**config.mk**
```make
export PLATFORM = asap7
export DESIGN_NAME = move_rx_framer
export DESIGN_NICKNAME = d
export VERILOG_FILES = /design/src/rtl/move_rx_framer.sv
export SDC_FILE = /design/constraint.sdc
export NUM_CORES = 1
export LEC_CHECK = 0
export ABC_AREA = 1
export ABC_CLOCK_PERIOD_IN_PS = 180
export BUFFER_PORTS_ARGS = -buffer_cell BUFx2_ASAP7_75t_R
export CAP_MARGIN = 20
export CORE_AREA = 2 2 9.5 13.4
export CORNER = BC
export DETAILED_ROUTE_END_ITERATION = 10
export DIE_AREA = 0 0 11.5 15.4
export PLACE_DENSITY = 0.79
export SETUP_SLACK_MARGIN = 2.0
export SLEW_MARGIN = 25
export SYNTH_ARGS = -nofsm -noshare
export SYNTH_HDL_FRONTEND = slang
export SYNTH_SLANG_ARGS = --single-unit
export TNS_END_PERCENT = 30
```
**constraint.sdc**
```tcl
# times in ps, capacitances in fF
create_clock -name clk_in -period 180 [get_ports clk_in]
set_input_delay 9 -clock clk_in [delete_from_list [all_inputs] [get_ports clk_in]]
set_output_delay 9 -clock clk_in [all_outputs]
set_load 2 [all_outputs]
```
**src/rtl/move_rx_framer.sv**
```systemverilog
// move_rx_framer: oversampling UART-style receiver for the move link between
// boards. It synchronises rx, finds the start bit, takes a 2-of-3 vote per
// bit and reports each byte with a one-cycle ready pulse. A bad stop bit
// produces a one-cycle frame_err pulse, and the line must then idle high
// before the next frame is accepted.
module move_rx_framer #(
    parameter int CLK_PER_SAMP = 423,
    parameter int SAMP_PER_BIT = 16,
    parameter int PKT_LEN      = 8
) (
    input  logic               clk_in,
    input  logic               rst_in,
    input  logic               rx,
    output logic [PKT_LEN-1:0] data_out,
    output logic               ready,
    output logic               frame_err,
    output logic               busy
);

    // Counter widths; guarded so that a parameter of 1 still gets a 1-bit counter
    localparam int TW = (CLK_PER_SAMP > 1) ? $clog2(CLK_PER_SAMP) : 1;
    localparam int SW = (SAMP_PER_BIT > 1) ? $clog2(SAMP_PER_BIT) : 1;
    localparam int BW = (PKT_LEN > 1) ? $clog2(PKT_LEN) : 1;

    localparam logic [TW-1:0] TICK_MAX    = TW'(CLK_PER_SAMP - 1);
    localparam logic [SW-1:0] SAMP_MAX    = SW'(SAMP_PER_BIT - 1);
    localparam logic [SW-1:0] SAMP_FIRST  = SW'(7);
    localparam logic [SW-1:0] SAMP_SECOND = SW'(8);
    localparam logic [SW-1:0] SAMP_DECIDE = SW'(9);
    localparam logic [BW-1:0] BIT_MAX     = BW'(PKT_LEN - 1);

    typedef enum logic [2:0] {
        IDLE,
        START,
        DATA,
        STOP,
        BREAK
    } state_t;

    state_t state;

    logic               sync_a;
    logic               sync_b;
    logic               rx_prev;
    logic [TW-1:0]      tick_cnt;
    logic [SW-1:0]      samp_cnt;
    logic [BW-1:0]      bit_cnt;
    logic [SW-1:0]      high_cnt;
    logic               samp7;
    logic               samp8;
    logic [PKT_LEN-1:0] shift_reg;

    logic tick;
    logic fall;
    logic vote;
    logic decide;

    // Tick fires on the last cycle of each oversample period; the vote uses the
    // two stored samples plus the live sample-9 value so the decision is made
    // on the sample-9 tick itself.
    assign tick   = (tick_cnt == TICK_MAX);
    assign fall   = rx_prev & ~sync_b;
    assign vote   = (samp7 & samp8) | (samp7 & sync_b) | (samp8 & sync_b);
    assign decide = tick && (samp_cnt == SAMP_DECIDE);

    // Two-flop synchroniser plus edge-detect history, all resetting to the idle-high line level
    always_ff @(posedge clk_in) begin
        if (!rst_in) begin
            sync_a  <= 1'b1;
            sync_b  <= 1'b1;
            rx_prev <= 1'b1;
        end else begin
            sync_a  <= rx;
            sync_b  <= sync_a;
            rx_prev <= sync_b;
        end
    end

    // Oversample timebase: held at zero while idle so it restarts aligned to each falling edge
    always_ff @(posedge clk_in) begin
        if (!rst_in || state == IDLE) begin
            tick_cnt <= '0;
            samp_cnt <= '0;
        end else if (tick) begin
            tick_cnt <= '0;
            if (samp_cnt == SAMP_MAX) begin
                samp_cnt <= '0;
            end else begin
                samp_cnt <= samp_cnt + 1'b1;
            end
        end else begin
            tick_cnt <= tick_cnt + 1'b1;
        end
    end

    // Capture samples 7 and 8 of the current bit for the majority vote
    always_ff @(posedge clk_in) begin
        if (!rst_in) begin
            samp7 <= 1'b0;
            samp8 <= 1'b0;
        end else if (tick) begin
            if (samp_cnt == SAMP_FIRST) begin
                samp7 <= sync_b;
            end
            if (samp_cnt == SAMP_SECOND) begin
                samp8 <= sync_b;
            end
        end
    end

    // Frame state machine with registered ready/frame_err pulses and busy flag
    always_ff @(posedge clk_in) begin
        if (!rst_in) begin
            state     <= IDLE;
            bit_cnt   <= '0;
            high_cnt  <= '0;
            shift_reg <= '0;
            data_out  <= '0;
            ready     <= 1'b0;
            frame_err <= 1'b0;
            busy      <= 1'b0;
        end else begin
            ready     <= 1'b0;
            frame_err <= 1'b0;
            case (state)
                IDLE: begin
                    busy <= 1'b0;
                    if (fall) begin
                        state   <= START;
                        bit_cnt <= '0;
                        busy    <= 1'b1;
                    end
                end

                START: begin
                    if (decide) begin
                        if (vote) begin
                            state <= IDLE;
                            busy  <= 1'b0;
                        end else begin
                            state   <= DATA;
                            bit_cnt <= '0;
                        end
                    end
                end

                DATA: begin
                    if (decide) begin
                        shift_reg <= {vote, shift_reg[PKT_LEN-1:1]};
                        if (bit_cnt == BIT_MAX) begin
                            state <= STOP;
                        end else begin
                            bit_cnt <= bit_cnt + 1'b1;
                        end
                    end
                end

                STOP: begin
                    if (decide) begin
                        if (vote) begin
                            data_out <= shift_reg;
                            ready    <= 1'b1;
                            state    <= IDLE;
                            busy     <= 1'b0;
                        end else begin
                            frame_err <= 1'b1;
                            high_cnt  <= '0;
                            state     <= BREAK;
                        end
                    end
                end

                BREAK: begin
                    if (tick) begin
                        if (sync_b) begin
                            if (high_cnt == SAMP_MAX) begin
                                state    <= IDLE;
                                busy     <= 1'b0;
                                high_cnt <= '0;
                            end else begin
                                high_cnt <= high_cnt + 1'b1;
                            end
                        end else begin
                            high_cnt <= '0;
                        end
                    end
                end

                default: begin
                    state <= IDLE;
                    busy  <= 1'b0;
                end
            endcase
        end
    end

endmodule

```
; ---- After elaboration in Yosys (flattened, before gate mapping)
; Cells that the tools add are included.
[classes]
add_sub_neg = 4
n_eq_ne = 24
n_mux = 33
n_bitwise = 8
n_reduce_logical = 17
[op_table]
columns = operator, n
row1 = two-way mux 3 bit, 14
row2 = two-way mux 4 bit, 6
row3 = "inequality test 2 bit, second input constant", 11
row4 = "== test 4 bit, second input constant", 4
row5 = one-hot mux 3 bit (5 select lines), 1
row6 = AND reduction 6 bit, 2
row7 = "adder 9 x 1 -> 9 bit, second input constant", 1
row8 = "== test 9 bit, second input constant", 1
row9 = one-hot mux 3 bit (3 select lines), 1
row10 = "adder 4 x 1 -> 4 bit, second input constant", 2
row11 = two-way mux 1 bit, 8
row12 = one-hot mux 4 bit (2 select lines), 1
row13 = AND reduction 8 bit, 1
row14 = "== test 3 x 2 -> 1 bit, second input constant", 2
row15 = "== test 3 bit, second input constant", 2
row16 = AND reduction 2 bit, 3
row17 = AND reduction 3 bit, 2
row18 = AND 1 bit, 4
row19 = "== test 4 x 3 -> 1 bit, second input constant", 1
row20 = "inequality test 2 x 1 -> 1 bit, second input constant", 2
row21 = one-hot mux 1 bit (4 select lines), 1
row22 = AND reduction 4 bit, 1
row23 = OR reduction 2 bit, 2
row24 = "adder 3 x 1 -> 3 bit, second input constant", 1
row25 = other kinds (10), 12
[word_totals]
reg_bits = 47
inputBits = 3
out_inout_bits = 11
elab_cells = 101

; ---- Logic depth before layout (Yosys ltp)
[logic_depth]
word_depth = 6
ltp_mapped = 9
ltp_nobuf = 9

; ---- Worst setup path before layout
; No wires, ideal clock.
[synth_path]
path_kind = register -> register
from = reg tick_cnt[0]
to = reg tick_cnt[7]
setup_time_ps = 15.3
arrival_ps = 172.9
required_ps = 164.7
slack_ps = -8.1
path_stages_with_launch = 9
n_path_buf = 0
period_less_slack_ps = 188.1
path_cell_list = DFFHQNx1 -> NOR2x1 -> AND2x2 -> NAND2x2 -> NOR2x2 -> NAND2x1 -> NOR2x2 -> XOR2x2 -> NOR2x2
[synth_via]
elab_chain_len = 2
word_cells_on_any_way = 3
classes_between = add/sub: 1 / eq/ne: 1 / reduce/logical: 1
[synth_lines]
columns = item, line_no
row1 = from (decl), 45  ; logic [TW-1:0] tick_cnt;
row2 = from (signal assigned), 92  ; tick_cnt <= tick_cnt + 1'b1;
row3 = branches (longest 2 deep; another with adder 9 x 1 -> 9 bit), --
; Parallel ways; which one is timed is not known.
; A chain may end at the register's enable or synchronous reset.

; ---- Final worst setup path
[layout_path]
from = reg tick_cnt[4]
to = reg shift_reg[7]
[layout_via]
elab_chain_len = 3
[layout_lines]
columns = item, line_no
row1 = == test 9 bit, 61  ; assign tick = (tick_cnt == TICK_MAX);
row2 = logical AND 1 bit, 64  ; assign decide = tick && (samp_cnt == SAMP_DECIDE);
row3 = AND reduction 2 bit (no source line), --
row4 = to (signal assigned), 149  ; shift_reg <= {vote, shift_reg[PKT_LEN-1:1]};
row5 = to (decl), 51  ; logic [PKT_LEN-1:0] shift_reg;
; Every way passes these cells.

==> results.py <==
metrics = {
    "final_layout": {
        "area_delta_synth_final_pct": 22.01,
        "layout.nets": 381,
        "largest_reg_flops": 9,
        "antenna_cells": 0,
        "n_fill_cell": 404,
        "final_cell_mix": "DFFHQNx1, BUFx3, INVx1",
        "drive_above_1_share_pct": 36.68,
        "stdcell_count": 461,
    },
    "clock_network": {
        "clkTransAtPathRegs_ps": 21,
        "clock_path_buffers": 2,
        "clk_latency_ps": 44,
        "cts_buffers": 5,
        "root_buffer": "BUFx4",
        "tritoncts": "done",
        "cts_num_sinks": 47,
        "ctsHtreeMaxLevel": 2,
    },
    "worst_setup_path": {
        "critPathKind": "reg2reg",
        "cp.buffers_inverters": 2,
        "critPathTopFamily": "simple AND/OR/NAND/NOR gates",
        "arrival_ps": 216,
        "endpoint_kind": "flip-flop",
        "cp.required_ps": 220,
        "max_stage_delay_ps": 53,
        "cpMaxStageDelayCell": "DFFHQNx2",
        "crit_chain": "NAND2x2, NOR3x1, NAND3x1, BUFx6f, BUFx6f, OA21x2, NOR3x1",
        "start_kind": "flip-flop",
        "critPathMaxFanout": 8,
    },
    "drt": {
        "highest_layer": "M5",
        "route.layer.m2.wl_um": 237,
        "vias": 2743,
        "drtIter0Drc": 57,
        "wl_m4_um": 25,
        "viasPerCell": 5.950,
        "wl_m3_um": 384,
        "wl_um": 668,
        "avgRoutedWirePerCell_um": 1.449,
        "drt-pass1-iter-count": 2,
        "drc": 0,
        "ant_nets": 0,
    },
    "synthesis": {
        "yosysSeqAreaShare_pct": 33.58,
        "yosys_warnings": 1,
        "synth.avg_cell_area_um2": 0.1275,
        "synthCells": 320,
        "synth_cell_type_count": 31,
        "syn_nets": 323,
        "netlist_area_um2": 40.81,
        "synth_seq_cells": 47,
    },
    "power": {
        "powerDensity_nw_per_um2": 22670,
        "vdd_drop_max_v": 0.007176,
        "finalPower_mw": 1.129,
        "leakage_nw": 33.98,
    },
    "floorplan": {
        "start_util_pct": 49.83,
        "num_rows": 41,
        "die_h_um": 15.40,
        "pin_count": 14,
        "die-area_um2": 177.1,
        "die_x_um": 11.50,
        "core_area_um2": 81.90,
    },
    "sta": {
        "fin_tns_setup_ps": 0,
        "fin_crit_sh_pct": 98.11,
        "rsz0062_at_grt": "true",
        "layout_min_cycle_time_ps": 176.6,
        "final_max_slew_viol_count": 0,
        "hold_viol_final": 0,
        "worst_pin_slew_ps": 101.2,
        "setup_viol": 0,
        "skew_ps": 2.613,
        "fmax_ghz": 5.662,
        "relSlewSlack_pct": 68.37,
    },
    "placement": {
        "dp.cells": 434,
        "dpl.hpwl_um": 511.5,
        "finalWeightedCongestion": 0.5639,
        "io_buffers": 13,
    },
    "run": {
        "maxCapViolCount": 0,
    },
    "global_route": {
        "grt_pass1_vias": 2620,
        "grt_max_degree": 28,
        "globalRouteOverflowTotal": 0,
        "grt_pass1_wl_um": 1126,
        "grt_usage_pct": 4.665,
    },
    "worst_hold_path": {
        "hold_path_class": "in2reg",
    },
    "status": {
        "status": "complete, no violations",
    },
}
## synthesized netlist by cell type
master    number  area, um^2
AND2x2         6      0.5249
AND2x4         1      0.1458
AND3x1        24       2.100
AND3x4         2      0.4082
AND4x1         2      0.2041
AO21x1         8      0.6998
AOI211x1       1      0.1750
AOI21x1       29       3.383
BUFx2          4      0.2916
BUFx3          5      0.4374
BUFx4f         1      0.1166
BUFx6f         2      0.2916
DFFHQNx1      47       13.71
INVx1         38       1.662
INVx2         11      0.6415
INVx3          2      0.1458
INVx4          1     0.08748
NAND2x1       40       3.499
NAND2x2        5      0.7290
NAND3x1       13       2.085
NAND3x2        1      0.2916
NOR2x1        18       1.575
NOR2x2         5      0.7290
NOR3x1        11       1.764
NOR3x2         2      0.5832
OA21x2        13       1.327
OAI21x1       13       1.516
OR2x2          1     0.08748
OR4x1         11       1.123
XNOR2x2        1      0.1604
XOR2x2         2      0.3208
## per-stage QoR
| stage | area [um^2] | util (%) | hold slack [ps] | setup WS, ps |
|---|---|---|---|---|
| 2_1_floorplan | 40.98 | - | 14.24 | 1.927 |
| 3_3_place_gp | 46.07 | 56.26 | 25.84 | 0.3993 |
| 3_5_place_dp | 46.07 | 56.26 | 26.01 | -1.012 |
| 4_1_cts | 48.07 | 58.70 | 0.3677 | -0.9409 |
| 5_1_grt | 49.79 | 60.80 | 1.056 | -1.980 |
| 6_report | 49.79 | 60.80 | 1.613 | 3.397 |
## tightest hold or removal path: cells and delay by family
family	cells	cell delay (ps)
buffers and inverters	3	34
AND/OR/NAND/NOR	1	15
## repair_timing
action / CTS / global route
hold buffers: 4 / 0
endpoints found under the setup margin: 7 / 29
hold endpoints to repair: 8 / 0
resized for setup: 3 / 8
setup buffers: 0 / 15
pin swaps: 1 / 22
## cell families after synthesis
family,synth area share [%]
AND/OR/NAND/NOR,38.84
AO/OA/AOI/OAI,17.40
buffers and inverters,9.003
flip-flops,33.58
XOR/XNOR,1.179
## path summary, 6_finish.rpt
path / cells after the start / startpoint / slack (ps) / end
worst max register to register: 7 / tick_cnt[4]$_SDFF_PP0_ / 3 / shift_reg[7]$_SDFFE_PN0P_
worst max-delay path: 7 / tick_cnt[4]$_SDFF_PP0_ / 3 / shift_reg[7]$_SDFFE_PN0P_
worst min register to register: 1 / sync_a$_SDFF_PN1_ / 31 / sync_b$_SDFF_PN1_
worst min-delay path: 4 / rx / 2 / sync_a$_SDFF_PN1_
## final cells by class
cell class	instances	area (um^2)	share of cell area, %
clock buffers	8	1.618	3.250
inverters	52	2.581	5.183
multi-input cells	209	23.85	47.91
flip-flops and latches	47	13.79	27.70
well taps	82	2.391	4.802
repair buffers	63	5.555	11.16
## layer usage
metal,GRT usage [%],up-vias
M1,-,1152
M2,8.899,1498
M3,10.84,80
M4,0.7095,13
M5,1.923,0
M6,0,0
M7,0,-
## where the power goes
part	total [mW]	switching (mW)	internal (mW)
Combinational	0.313	0.201	0.111
Sequential	0.424	0.0122	0.411
Clock	0.392	0.141	0.251
Total	1.13	0.355	0.774
No activity file was read; power rests on OpenSTA's default activity.
